==> config.mk <==
export PLATFORM = ihp-sg13g2
export DESIGN_NAME = coherence_snoop_engine
export DESIGN_NICKNAME = d
export VERILOG_FILES = /design/src/rtl/coherence_snoop_engine_pkg.sv /design/src/rtl/coherence_snoop_next_state.sv /design/src/rtl/coherence_snoop_engine.sv
export SDC_FILE = /design/constraint.sdc
export NUM_CORES = 1
export LEC_CHECK = 0
export ABC_AREA = 1
export BUFFER_PORTS_ARGS = -buffer_cell sg13g2_buf_1
export CORE_ASPECT_RATIO = 1.25
export CORE_MARGIN = 35
export CORE_UTILIZATION = 44
export DETAILED_ROUTE_END_ITERATION = 16
export PLACE_DENSITY_LB_ADDON = 0.15
export SYNTH_ARGS = -nofsm -noshare
export SYNTH_HDL_FRONTEND = slang
export SYNTH_HIERARCHICAL = 1
export SYNTH_SLANG_ARGS = --single-unit
export TNS_END_PERCENT = 50
==> constraint.sdc <==
create_clock -name clock -period 3.2 [get_ports clock]
set_clock_uncertainty 0.1 [all_clocks]
set_input_delay 0 -clock clock [delete_from_list [all_inputs] [get_ports clock]]
set_output_delay 0 -clock clock [all_outputs]
set_load 0.01 [all_outputs]
==> src/rtl/coherence_snoop_engine_pkg.sv <==
// Shared definitions for the snoop-side coherence engine.
//   states   : stored line-state encoding (reused by the tag array)
//   commands : snooped bus command encoding (reused by the bus interface)
//   coherence_snoop_engine_pkg : protocol modes, FSM states and the
//                                per-mode state legality check.
package states;
   typedef enum logic [2:0] {
      INVALID   = 3'd0,
      SHARED    = 3'd1,
      EXCLUSIVE = 3'd2,
      OWNED     = 3'd3,
      MODIFIED  = 3'd4,
      FORWARD   = 3'd5
   } State;
endpackage

package commands;
   typedef enum logic [1:0] {
      NONE               = 2'd0,
      BUS_READ           = 2'd1,
      BUS_READ_EXCLUSIVE = 2'd2,
      BUS_INVALIDATE     = 2'd3
   } Command;
endpackage

package coherence_snoop_engine_pkg;
   typedef enum logic [1:0] {
      MODE_MSI    = 2'd0,
      MODE_MESI   = 2'd1,
      MODE_MOESI  = 2'd2,
      MODE_MOESIF = 2'd3
   } protocol_mode_e;

   typedef enum logic [2:0] {
      FSM_IDLE   = 3'd0,
      FSM_LOOKUP = 3'd1,
      FSM_DECIDE = 3'd2,
      FSM_SUPPLY = 3'd3,
      FSM_UPDATE = 3'd4
   } fsm_state_e;

   // A state is legal only if the active protocol actually defines it;
   // unused encodings are never legal.
   function automatic logic is_legal(states::State state, protocol_mode_e mode);
      logic ok;
      case (state)
         states::INVALID,
         states::SHARED,
         states::MODIFIED:  ok = 1'b1;
         states::EXCLUSIVE: ok = (mode != MODE_MSI);
         states::OWNED:     ok = (mode == MODE_MOESI) || (mode == MODE_MOESIF);
         states::FORWARD:   ok = (mode == MODE_MOESIF);
         default:           ok = 1'b0;
      endcase
      return ok;
   endfunction
endpackage

==> src/rtl/coherence_snoop_next_state.sv <==
// Combinational snoop-side next-state logic.
// Ports:
//   mode      in  2  protocol mode (protocol_mode_e encoding)
//   command   in  2  snooped bus command
//   state     in  3  current line state (INVALID for a miss)
//   nextState out 3  state the line takes after the snoop
//   supply    out 1  this cache must supply the line data
//   writeBack out 1  memory must capture the supplied data
//   illegal   out 1  state is not defined in this protocol mode
module coherence_snoop_next_state
   import coherence_snoop_engine_pkg::*;
(
   input  logic [1:0] mode,
   input  logic [1:0] command,
   input  logic [2:0] state,
   output logic [2:0] nextState,
   output logic       supply,
   output logic       writeBack,
   output logic       illegal
);

   protocol_mode_e   mode_e;
   commands::Command cmd_e;
   states::State     raw_state;
   states::State     eff_state;
   states::State     nxt;

   assign mode_e    = protocol_mode_e'(mode);
   assign cmd_e     = commands::Command'(command);
   assign raw_state = states::State'(state);

   always_comb begin
      illegal   = !is_legal(raw_state, mode_e);
      // An illegal stored state is handled as if the line were absent.
      eff_state = illegal ? states::INVALID : raw_state;
      nxt       = eff_state;
      supply    = 1'b0;
      writeBack = 1'b0;

      case (cmd_e)
         commands::BUS_INVALIDATE,
         commands::BUS_READ_EXCLUSIVE: nxt = states::INVALID;
         commands::BUS_READ: begin
            case (eff_state)
               states::MODIFIED:  nxt = (mode_e == MODE_MOESI || mode_e == MODE_MOESIF)
                                        ? states::OWNED : states::SHARED;
               states::EXCLUSIVE,
               states::FORWARD:   nxt = states::SHARED;
               default:           nxt = eff_state;
            endcase
         end
         default: nxt = eff_state;
      endcase

      if ((cmd_e == commands::BUS_READ) || (cmd_e == commands::BUS_READ_EXCLUSIVE)) begin
         supply = (eff_state == states::MODIFIED) || (eff_state == states::OWNED) ||
                  (eff_state == states::EXCLUSIVE) || (eff_state == states::FORWARD);
      end

      // Without an OWNED state, dirty data leaving an M line must reach memory.
      writeBack = supply && (eff_state == states::MODIFIED) &&
                  (mode_e == MODE_MSI || mode_e == MODE_MESI);

      nextState = nxt;
   end

endmodule

==> src/rtl/coherence_snoop_engine.sv <==
// Registered snoop-side coherence controller for one snoopy cache.
// Accepts one bus command at a time, looks the line up in the tag array,
// computes the new state for the configured protocol, runs the data-supply
// handshake (with timeout) and writes the new state back.
// Ports:
//   clock, reset            clock; synchronous active-low reset
//   snoopValid/snoopReady   command handshake (ready only when idle)
//   snoopCommand, snoopTag  command and snooped line
//   lookupTag               tag-array read address (driven in LOOKUP)
//   lookupHit, lookupState  tag-array response, sampled one cycle later
//   cpuBusy, cpuBusyTag     CPU-side transaction in flight on that line
//   sharedOut, ownedOut     snoop response lines
//   supplyRequest           this cache supplies the data
//   supplyWriteBack         memory captures the supplied data too
//   supplyDone              bus completed the transfer
//   updateEnable/Tag/State  one-cycle state write-back
//   snoopDone               one-cycle completion pulse
//   illegalState            sticky: stored state illegal for PROTOCOL
//   timeoutError            sticky: supply did not complete in time
module coherence_snoop_engine
   import coherence_snoop_engine_pkg::*;
#(
   parameter int PROTOCOL       = 3,
   parameter int TAG_WIDTH      = 16,
   parameter int STATE_WIDTH    = 3,
   parameter int SUPPLY_TIMEOUT = 64
) (
   input  logic                   clock,
   input  logic                   reset,
   input  logic                   snoopValid,
   output logic                   snoopReady,
   input  logic [1:0]             snoopCommand,
   input  logic [TAG_WIDTH-1:0]   snoopTag,
   output logic [TAG_WIDTH-1:0]   lookupTag,
   input  logic                   lookupHit,
   input  logic [STATE_WIDTH-1:0] lookupState,
   input  logic                   cpuBusy,
   input  logic [TAG_WIDTH-1:0]   cpuBusyTag,
   output logic                   sharedOut,
   output logic                   ownedOut,
   output logic                   supplyRequest,
   output logic                   supplyWriteBack,
   input  logic                   supplyDone,
   output logic                   updateEnable,
   output logic [TAG_WIDTH-1:0]   updateTag,
   output logic [STATE_WIDTH-1:0] updateState,
   output logic                   snoopDone,
   output logic                   illegalState,
   output logic                   timeoutError
);

   localparam int         CNT_W = $clog2(SUPPLY_TIMEOUT) + 1;
   localparam logic [1:0] MODE  = 2'(PROTOCOL);

   fsm_state_e           state_q, state_d;
   logic [CNT_W-1:0]     cnt_q;
   logic                 do_update_q;
   logic                 shared_q, owned_q;
   logic                 illegal_q, timeout_q;

   logic [TAG_WIDTH-1:0] tag_q;
   logic [1:0]           cmd_q;
   logic [2:0]           next_q;
   logic                 wb_q;

   logic [2:0]           looked_state;
   logic [2:0]           ns_next;
   logic                 ns_supply, ns_wb, ns_illegal;
   logic                 conflict;
   logic                 cnt_expired;

   // A miss is presented to the next-state logic as INVALID.
   assign looked_state = lookupHit ? 3'(lookupState) : 3'(states::INVALID);
   assign conflict     = cpuBusy && (cpuBusyTag == tag_q);
   assign cnt_expired  = (cnt_q == CNT_W'(SUPPLY_TIMEOUT - 1));

   coherence_snoop_next_state u_next_state (
      .mode      (MODE),
      .command   (cmd_q),
      .state     (looked_state),
      .nextState (ns_next),
      .supply    (ns_supply),
      .writeBack (ns_wb),
      .illegal   (ns_illegal)
   );

   always_comb begin
      state_d = state_q;
      case (state_q)
         FSM_IDLE: begin
            if (snoopValid) begin
               // NONE needs neither lookup nor update: go straight to completion.
               state_d = (snoopCommand == 2'(commands::NONE)) ? FSM_UPDATE : FSM_LOOKUP;
            end
         end
         FSM_LOOKUP: if (!conflict) state_d = FSM_DECIDE;
         FSM_DECIDE: state_d = ns_supply ? FSM_SUPPLY : FSM_UPDATE;
         FSM_SUPPLY: if (supplyDone || cnt_expired) state_d = FSM_UPDATE;
         FSM_UPDATE: state_d = FSM_IDLE;
         default:    state_d = FSM_IDLE;
      endcase
   end

   // Control state: FSM, supply counter, response flags and sticky errors.
   always_ff @(posedge clock) begin
      if (!reset) begin
         state_q     <= FSM_IDLE;
         cnt_q       <= '0;
         do_update_q <= 1'b0;
         shared_q    <= 1'b0;
         owned_q     <= 1'b0;
         illegal_q   <= 1'b0;
         timeout_q   <= 1'b0;
      end else begin
         state_q <= state_d;
         case (state_q)
            FSM_IDLE: begin
               if (snoopValid) begin
                  do_update_q <= 1'b0;
                  shared_q    <= 1'b0;
                  owned_q     <= 1'b0;
               end
            end
            FSM_DECIDE: begin
               do_update_q <= lookupHit && !ns_illegal;
               shared_q    <= lookupHit && !ns_illegal && (looked_state != 3'(states::INVALID));
               owned_q     <= lookupHit && !ns_illegal && (looked_state == 3'(states::OWNED));
               cnt_q       <= '0;
               if (ns_illegal) illegal_q <= 1'b1;
            end
            FSM_SUPPLY: begin
               cnt_q <= cnt_q + 1'b1;
               // supplyDone in the final cycle still counts as a completed supply.
               if (cnt_expired && !supplyDone) timeout_q <= 1'b1;
            end
            default: ;
         endcase
      end
   end

   // Transaction data: only meaningful while the FSM is away from IDLE.
   always_ff @(posedge clock) begin
      if (state_q == FSM_IDLE && snoopValid) begin
         tag_q <= snoopTag;
         cmd_q <= snoopCommand;
      end
      if (state_q == FSM_DECIDE) begin
         next_q <= ns_next;
         wb_q   <= ns_wb;
      end
   end

   assign snoopReady      = (state_q == FSM_IDLE);
   assign lookupTag       = (state_q == FSM_LOOKUP) ? tag_q : '0;
   assign sharedOut       = shared_q;
   assign ownedOut        = owned_q;
   assign supplyRequest   = (state_q == FSM_SUPPLY);
   assign supplyWriteBack = (state_q == FSM_SUPPLY) && wb_q;
   assign updateEnable    = (state_q == FSM_UPDATE) && do_update_q;
   assign updateTag       = updateEnable ? tag_q : '0;
   assign updateState     = updateEnable ? STATE_WIDTH'(next_q) : '0;
   assign snoopDone       = (state_q == FSM_UPDATE);
   assign illegalState    = illegal_q;
   assign timeoutError    = timeout_q;

endmodule

==> impl_metrics.toml, run 1 <==
[critical_path]
cp_slowest_cell = "dlygate4sd3_1"
reg2reg_slack_ns = 1.71
crit_path_frequent_cell = "dlygate4sd3_1"
cp-start-kind = "primary input"
crit_family = "buffers and inverters"
worstPathCellList = "dlygate4sd3_1 > buf_1 > nand2_1 > inv_1 > inv_4 > nor2_2 > nand2_2 > nand3_1 > inv_2 > nor4_1 > nand4_1 > dlygate4sd3_1 > a21oi_1"
critical_path_buf_inv_count = 6
crit_fanout = 4
arrival_ns = 1.85
crit_required_ns = 3.20
r2r_start = "state_q[1]"
max_stage_delay_ns = 0.42
timing.rr.end = "ownedOut"
setup.worst_path.class = "in2reg"
rr_worst_depth = 7
end_kind = "flip-flop"

[global_routing]
top_usage_layer = "Metal2"
grt_pass1_vias = 2451
grt_max_degree = 9
antenna_found_initial = 0
use_metal4_pct = 0
groute.usage.overall_pct = 5.18
metal2_usage_pct = 13.5
grt_pass1_wl_um = 16400
grtUsagemetal3_pct = 7.75
overflow = 0

[yosys]
syn_avg_cell_area_um2 = 13.1
syn_inst = 327
synthTopCellsByArea = "dfrbpq_1 (42%), nor2_1 (12%), nand2_1 (8.0%)"
ys_seq_elements = 37
syn-cell-area_mm2 = 0.00427
yosysMostFrequentCell = "nor2_1"
synth_top_area_share_pct = 42.5
synth.distinct_cells = 27
yosysTopAreaCell = "dfrbpq_1"
synth-main-ff-cell = "dfrbpq_1"
seq_area_frac_synth_pct = 42.5
synth_common_cells = "nor2_1 (72), nand2_1 (47), dfrbpq_1 (37), inv_1 (37), a21oi_1 (31)"
yosys_warnings = 4

[timing]
fin_crit_sh_pct = 57.8
rsz0062_at_grt = "false"
min_period_ns = 1.85
max_freq_mhz = 540
hold_violations = 0
maxSlewViolCount = 0
worst_pin_slew_ns = 0.316
tns_ns = 0
maxSlewHeadroom_pct = 87.4
drv_fanout = 0
finalSetupViolCount = 0

[route]
wirelength_um = 10900
wl_metal3_um = 4600
drcViolationCount = 0
drt-initial-drc-count = 121
metal4_wirelength_um = 180
vias = 2403
dr.pass1.iters = 4
wl_per_cell_um = 21.9
drtAntennaViolNets = 0
viasPerCell = 4.84
metal2Wirelength_um = 6100

[power_and_ir_drop]
seqPwrFrac_pct = 57.1
pwr-share-clk_pct = 14.8
power.density_mw_per_mm2 = 246
leakage_nw = 238
peakVddDrop_uv = 2600
switching_share_pct = 26.3
p_int_w = 0.00105
switching_power_w = 0.000374
pwr-share-comb_pct = 28.1

[floorplan]
die_h_um = 180
tapCellCount = 0
core_area_mm2 = 0.00930
die_area_mm2 = 0.0285
die_w_um = 158
initial_utilization_pct = 45.9
io_pins = 87
num_rows = 28

[min_path]
worstHoldStart = "lookupState[2]"
min_to = "sharedOut"
worstHoldPathType = "in2reg"
hold_depth = 5

[clocking]
insertion_delay_ns = 0.23
cts_inserted_buffers = 9
clockRootBuffer = "buf_4"
cts_tree = "built"
cts_setup_buffers = 0
cts_buffer_depth = 2
cts.sinks = 37
clk_pin_slew_worst_paths_ns = 0.04
ctsHoldBuffers = 27
htreeDepth = 3
postCtsResizedCells = 0

[placed_design]
gp_routability_congestion = 0.561
port_buffers = 86
dp_cells = 458
hpwl_um = 9180

[final_layout]
fin_cells = 497
final_layout_size_suffix_gt1_share_pct = 7.24
fin_nets = 539
num_antenna_cells = 0
syn_to_final_growth_pct = 36.0

[run]
drv_cap = 0

[status]
outcome = "completed"
==> sequential cells by signal (all words and copies together) (netlist names) <==
name and count:
timeoutError 1, cnt_q 7, next_q 3, state_q 3, illegalState 1, sharedOut 1
ownedOut 1, do_update_q 1, cmd_q 2, wb_q 1, tag_q 16
==> per-stage QoR <==
step	worst slack (ns)	utilization, %	cell area [µm²]	total power (W)	hold slack [ns]
2_1_floorplan	2.12	-	4570	0.00108	-0.0129
3_3_place_gp	1.84	56.1	5220	0.00118	0.0763
3_5_place_dp	1.83	56.1	5220	0.00119	0.0773
4_1_cts	1.38	62.5	5810	0.00144	0.00626
5_1_grt	1.24	62.5	5810	0.00152	0.0156
6_report	1.35	62.5	5810	0.00143	0.0225
==> power groups by stage <==
stage | sequential, W | combinational, W | clock (W)
final | 0.000814 | 0.000401 | 0.000211
after global routing | 0.000823 | 0.000454 | 0.000238
after CTS | 0.000814 | 0.000404 | 0.000220
after detailed placement | 0.000821 | 0.000372 | 0
after global placement | 0.000819 | 0.000365 | 0
after floorplan | 0.000809 | 0.000270 | 0
==> cell type report <==
| type | instances | area (µm²) |
|---|---|---|
| inverter | 46 | 274 |
| timing repair buffer | 124 | 1140 |
| clock buffer | 9 | 131 |
| multi-input combinational | 235 | 2120 |
| clock inverter | 3 | 16.3 |
| tie | 43 | 312 |
| fill | 552 | 3490 |
| sequential | 37 | 1810 |
==> kinds of logic (layout without fill, tap and decap cells) <==
logic type / after synthesis / count (layout) / synth area share, %
buf+inv: 54 / 182 / 7.78
other cells: 1 / 43 / 0.170
simple gates: 176 / 176 / 33.8
flops: 37 / 37 / 42.5
mux: 6 / 6 / 2.55
xor+xnor: 14 / 14 / 4.76
compound gates: 39 / 39 / 8.50
==> tightest hold or removal path: stages <==
cell	delay [ns]
buf_1	0.06
nand2_1	0.06
nand3_1	0.08
nand2_1	0.05
a21oi_1	0.05
==> worst max-delay path by stage <==
stage	startpoint	depth (start not counted)	to	slack [ns]
floorplan	cnt_q[0]	9	state_q[1]	2.12
global placement	state_q[0]	9	tag_q[0]	1.84
detailed placement	state_q[0]	9	tag_q[0]	1.83
CTS	lookupHit	13	ownedOut	1.38
global route	lookupHit	13	ownedOut	1.24
finish	lookupHit	13	ownedOut	1.35
==> cell usage in the layout (no fill, tap or decap) <==
master         Yosys  layout
inv_2              7       7
nand3b_1           3       3
tiehi              1      43
inv_4              2       2
mux2_1             6       6
nand3_1            8       8
nand2_1           47      47
nor2b_2            1       1
xor2_1            10      10
dlygate4sd3_1      0      27
o21ai_1            5       5
nor3_2             1       1
nor2_2             8       8
buf_1              8      97
nor2_1            72      72
inv_1             37      40
nand4_1            2       2
dfrbpq_1          37      37
a21oi_1           31      31
a221oi_1           1       1
nor3_1             8       8
nand2b_2           1       1
nor4_1             2       2
xnor2_1            4       4
buf_4              0       9
nor2b_1           14      14
nand2_2            7       7
a22oi_1            2       2
nand2b_1           2       2
==> metal layers <==
layer   up-vias  part of all wire, %
Metal2     1016                   56
Metal5        -                    0
Metal4        0                  1.7
Metal1     1344                    -
Metal3       43                   42
Note: power is estimated with default switching activity, not from simulation.
==> inputs of run 2 (changes only) <==
Settings changed: ABC_AREA 1 to 0.
Clock period 3.2 ns to 1.9 ns, I/O delays scaled along.
==> run 2 against run 1 <==
Global-route usage hardly changed. Sequential cell count stayed put. Clock power is 73% higher. Combinational power is 18% higher. Critical path type unchanged. Largest cell class unchanged.
==> impl_metrics.toml, run 2 <==
[status]
outcome = "completed"

[critical_path]
worstPathCellList = "dlygate4sd3_1 > buf_1 > and2_1 > nand2b_1 > a21oi_1 > nor3_2 > nor4_1 > a22oi_1 > dlygate4sd3_1 > nor2_1"
critical_path_buf_inv_count = 3
crit_fanout = 8
crit_family = "buffers and inverters"
crit_required_ns = 1.91
arrival_ns = 1.72
cp_slowest_cell = "dlygate4sd3_1"
cp-start-kind = "primary input"
setup.worst_path.class = "in2reg"
max_stage_delay_ns = 0.41
crit_path_frequent_cell = "dlygate4sd3_1"
end_kind = "flip-flop"

[route]
drt-initial-drc-count = 90
drcViolationCount = 0
wl_per_cell_um = 25.3
viasPerCell = 5.11
metal2Wirelength_um = 5180
wl_metal3_um = 4950
drtAntennaViolNets = 0
metal4_wirelength_um = 314
dr.pass1.iters = 4
vias = 2104
wirelength_um = 10400

[yosys]
synth_top_area_share_pct = 44.6
syn_inst = 242
synth-main-ff-cell = "dfrbpq_1"
yosys_warnings = 4
seq_area_frac_synth_pct = 44.6
yosysMostFrequentCell = "and2_1"
syn-cell-area_mm2 = 0.00406
synthTopCellsByArea = "dfrbpq_1 (45%), mux2_1 (10%), and2_1 (9.4%)"
synth.distinct_cells = 33
ys_seq_elements = 37
yosysTopAreaCell = "dfrbpq_1"
synth_common_cells = "and2_1 (42), dfrbpq_1 (37), nor2_1 (26)"
syn_avg_cell_area_um2 = 16.8

[timing]
fin_crit_sh_pct = 90.2
hold_violations = 0
min_period_ns = 1.71
max_freq_mhz = 584
drv_fanout = 0
final.setup.worst_slack_ns = 0.187
maxSlewHeadroom_pct = 88.1
worst_pin_slew_ns = 0.299
finalSetupViolCount = 0
maxSlewViolCount = 0
tns_ns = 0
rsz0062_at_grt = "false"

[placed_design]
dp_slack_ns = 0.574
port_buffers = 86
hpwl_um = 8490
dpl_cell_area_mm2 = 0.00498
gp_routability_congestion = 0.585
dp_cells = 375

[clocking]
htreeDepth = 3
cts_setup_buffers = 0
cts_tree = "built"
cts_buffer_depth = 2
insertion_delay_ns = 0.23
cts.sinks = 37
postCtsResizedCells = 0
clk_pin_slew_worst_paths_ns = 0.04
cts_inserted_buffers = 9
clockRootBuffer = "buf_4"

[floorplan]
tapCellCount = 0
initial_utilization_pct = 46.6
die_area_mm2 = 0.0277
num_rows = 27
die_h_um = 177
die_w_um = 156
core_area_mm2 = 0.00872
io_pins = 87

[global_routing]
grtUsagemetal3_pct = 8.44
grt_max_degree = 9
use_metal4_pct = 0.354
grt_pass1_wl_um = 15500
top_usage_layer = "Metal2"
antenna_found_initial = 0
groute.usage.overall_pct = 5.14
metal2_usage_pct = 12.2
grt_pass1_vias = 2223
overflow = 0

[final_layout]
final_common_cell = "buf_1"
fin_cells = 412
post-route-util_pct = 63.5
top_register = "tag_q"
final_layout_size_suffix_gt1_share_pct = 5.10
layout_common_cells = "buf_1 (97), tiehi (46), and2_1 (42)"
num_antenna_cells = 0
final_area_mm2 = 0.00554
reg.largest.list = "tag_q x16, cnt_q x7"
fin_nets = 454
syn_to_final_growth_pct = 36.3
largest_reg_flops = 16

[power_and_ir_drop]
peakVddDrop_uv = 5550
leakage_nw = 228
power.density_mw_per_mm2 = 398

[min_path]
worstHoldPathType = "in2reg"

[run]
drv_cap = 0
-- run 2: cell types whose count changed after synthesis, sizes merged, moves of 3 or more --
cell,change
inv,-41
nand2,-45
a21o,+6
nand2b,+4
and2,+42
nor2,-51
nand3,-4
nor2b,-11
a22oi,+5
a21oi,-19
nor4,+6
mux2,+17
xor2,+3
-- run 2: cell type report --
type,instances,area (µm²)
Inverter,5,27.2
Timing Repair Buffer,122,1110
Fill cell,460,3180
Clock buffer,9,131
Sequential cell,37,1810
Clock inverter,3,16.3
Multi-Input combinational cell,190,2100
Tie cell,46,334
-- run 2: stage by stage --
stage	total power (W)	hold slack [ns]
after floorplan	0.00170	0.0158
after global placement	0.00181	0.0908
after detailed placement	0.00183	0.0913
after CTS	0.00222	0.00467
after global routing	0.00232	0.0211
final	0.00221	0.00885
-- run 2: path summary, 6_finish.rpt --
| kind | startpoint | end | slack (ns) | cells past startpoint |
|---|---|---|---|---|
| max | lookupHit | ownedOut | 0.19 | 10 |
| min | cpuBusyTag[5] | state_q[1] | 0.009 | 5 |
| max reg2reg | state_q[1] | ownedOut | 0.42 | 5 |
| min reg2reg | timeoutError | timeoutError | 0.19 | 2 |
-- run 2: cell families (layout without fill, tap and decap cells) --
group,Yosys count,count (layout),share of synthesized area [%]
AOI/OAI and AO/OA,30,30,7.81
other,1,46,0.179
xor gates and xnor gates,18,18,6.43
muxes,23,23,10.3
and+or+nand+nor,119,119,27.3
buffers and inverters,14,139,3.39
DFF,37,37,44.6
-- run 2: routing by layer --
metal / vias to the layer above / share of wire (%)
Metal4: 0 / 3.0
Metal3: 38 / 47
Metal1: 1144 / -
Metal5: - / 0
Metal2: 922 / 50
-- run 2: power by group --
part | total [W] | internal (W) | switching (W)
sequential | 0.00137 | 0.00126 | 0.000106
clock | 0.000364 | 0.000178 | 0.000186
combinational | 0.000472 | 0.000263 | 0.000209
-- run 2: worst register-to-register path, stage by stage (launching register included) --
cell,delay (ns)
dfrbpq_1,0.28
nand2b_1,0.14
nor4_1,0.27
a22oi_1,0.10
dlygate4sd3_1,0.41
nor2_1,0.05
-- run 2: what timing repair did --
item	CTS	global route
hold buffers	25	0
setup endpoints to repair	0	0
hold endpoints to repair	27	0
==> inputs of run 3 (changes only) <==
Settings changed: CTS_BUF_LIST set to sg13g2_buf_16.
==> run 3 against run 2 <==
Critical path depth decreased by 4. Sequential cell count unchanged. Worst setup slack better by 0.32 ns. Hold slack improved by 0.0039 ns. Clock power increased to 2.6 times the previous value. Die area unchanged. Fmax rose by 23%. Sequential power about the same. Largest power group unchanged.
==> impl_metrics.toml, run 3 (same netlist as run 2, synthesis figures left out) <==
[route]
metal2Wirelength_um = 5330
vias = 2076
drt-initial-drc-count = 67
wl_per_cell_um = 25.3
dr.pass1.iters = 4
drtAntennaViolNets = 0
viasPerCell = 5.08
wirelength_um = 10400
metal4_wirelength_um = 89
drcViolationCount = 0
wl_metal3_um = 4940

[power_and_ir_drop]
power.density_mw_per_mm2 = 486
peakVddDrop_uv = 3450
total_power_w = 0.00280
leakage_nw = 223

[timing]
worst_pin_slew_ns = 0.288
finalSetupViolCount = 0
tns_ns = 0
min_period_ns = 1.40
rsz0062_at_grt = "false"
maxSlewHeadroom_pct = 88.5
fin_crit_sh_pct = 73.6
maxSlewViolCount = 0
hold_violations = 0
drv_fanout = 0
max_freq_mhz = 715

[critical_path]
crit_fanout = 8
reg2reg_slack_ns = 0.60
arrival_ns = 1.30
crit_required_ns = 1.80
setup.worst_path.class = "reg2out"
cp-start-kind = "flip-flop"
end_kind = "output pin"

[clocking]
cts_buffer_depth = 2
clockRootBuffer = "buf_16"
ctsHoldBuffers = 22
postCtsResizedCells = 0
clk_pin_slew_worst_paths_ns = 0.02
cts.sinks = 37
cts_inserted_buffers = 9
insertion_delay_ns = 0.16
htreeDepth = 3
cts_tree = "built"
cts_setup_buffers = 0

[global_routing]
groute.usage.overall_pct = 5.09
overflow = 0
grt_pass1_wl_um = 15300
grt_pass1_vias = 2185
grt_max_degree = 9
antenna_found_initial = 0

[placed_design]
port_buffers = 86
hpwl_um = 8490
gp_routability_congestion = 0.585

[final_layout]
num_antenna_cells = 0
final_common_cell = "buf_1"
final_layout_size_suffix_gt1_share_pct = 5.13
fillCellCount = 442
layout_common_cells = "buf_1 (97), tiehi (46), and2_1 (42)"
largest_reg_flops = 16
reg.largest.list = "tag_q x16, cnt_q x7"
fin_nets = 451
syn_to_final_growth_pct = 41.9
top_register = "tag_q"

[floorplan]
core_area_mm2 = 0.00872
tapCellCount = 0
die_area_mm2 = 0.0277
io_pins = 87
die_h_um = 177
initial_utilization_pct = 46.6
num_rows = 27
die_w_um = 156

[min_path]
worstHoldPathType = "in2reg"

[run]
drv_cap = 0

[status]
outcome = "completed"
-- run 3: critical path: stages (launching register included) --
cell      delay, ns
dfrbpq_1       0.18
buf_1          0.15
nor3_1         0.18
and2_1         0.20
buf_1          0.19
and2_1         0.12
buf_1          0.12
-- run 3: final timing paths --
path,endpoint,cells after the start,startpoint
worst max-delay path,updateState[2],6,state_q[0]
worst min-delay path,timeoutError,4,supplyDone
worst max register to register,tag_q[4],5,state_q[0]
worst min register to register,illegalState,2,illegalState
-- run 3: layout make-up --
| class | instances | area [µm²] | share of cell area (%) |
|---|---|---|---|
| Timing Repair Buffer | 119 | 1060 | 18.4 |
| Clock buffer | 9 | 408 | 7.08 |
| Tie cell | 46 | 334 | 5.79 |
| Sequential cell | 37 | 1810 | 31.4 |
| Inverter | 5 | 27.2 | 0.472 |
| Multi-Input combinational cell | 190 | 2100 | 36.5 |
| Clock inverter | 3 | 16.3 | 0.283 |
-- run 3: routing by layer --
layer | global-route usage, % | up-vias | share of wire (%)
Metal2 | 12.1 | 908 | 51
Metal4 | 0 | 0 | 0.86
Metal5 | 0 | - | 0
Metal3 | 8.62 | 27 | 48
Metal1 | - | 1141 | -
-- run 3: power breakdown --
part	switching (W)	total [W]	internal [W]
clock	0.000267	0.000959	0.000691
combinational	0.000208	0.000468	0.000260
sequential	0.000107	0.00137	0.00127
total	0.000583	0.00280	0.00222
-- run 3: per-stage QoR --
step / util [%] / hold WS [ns] / std cells / area [µm²] / worst slack (ns)
2_1_floorplan: - / 0.0158 / 287 / 4390 / 0.865
3_3_place_gp: 57.1 / 0.0908 / 375 / 4980 / 0.673
3_5_place_dp: 57.1 / 0.0913 / 375 / 4980 / 0.574
4_1_cts: 66.1 / 0.00907 / 409 / 5770 / 0.469
5_1_grt: 66.1 / 0.0722 / 409 / 5770 / 0.377
6_report: 66.1 / 0.0128 / 409 / 5770 / 0.502
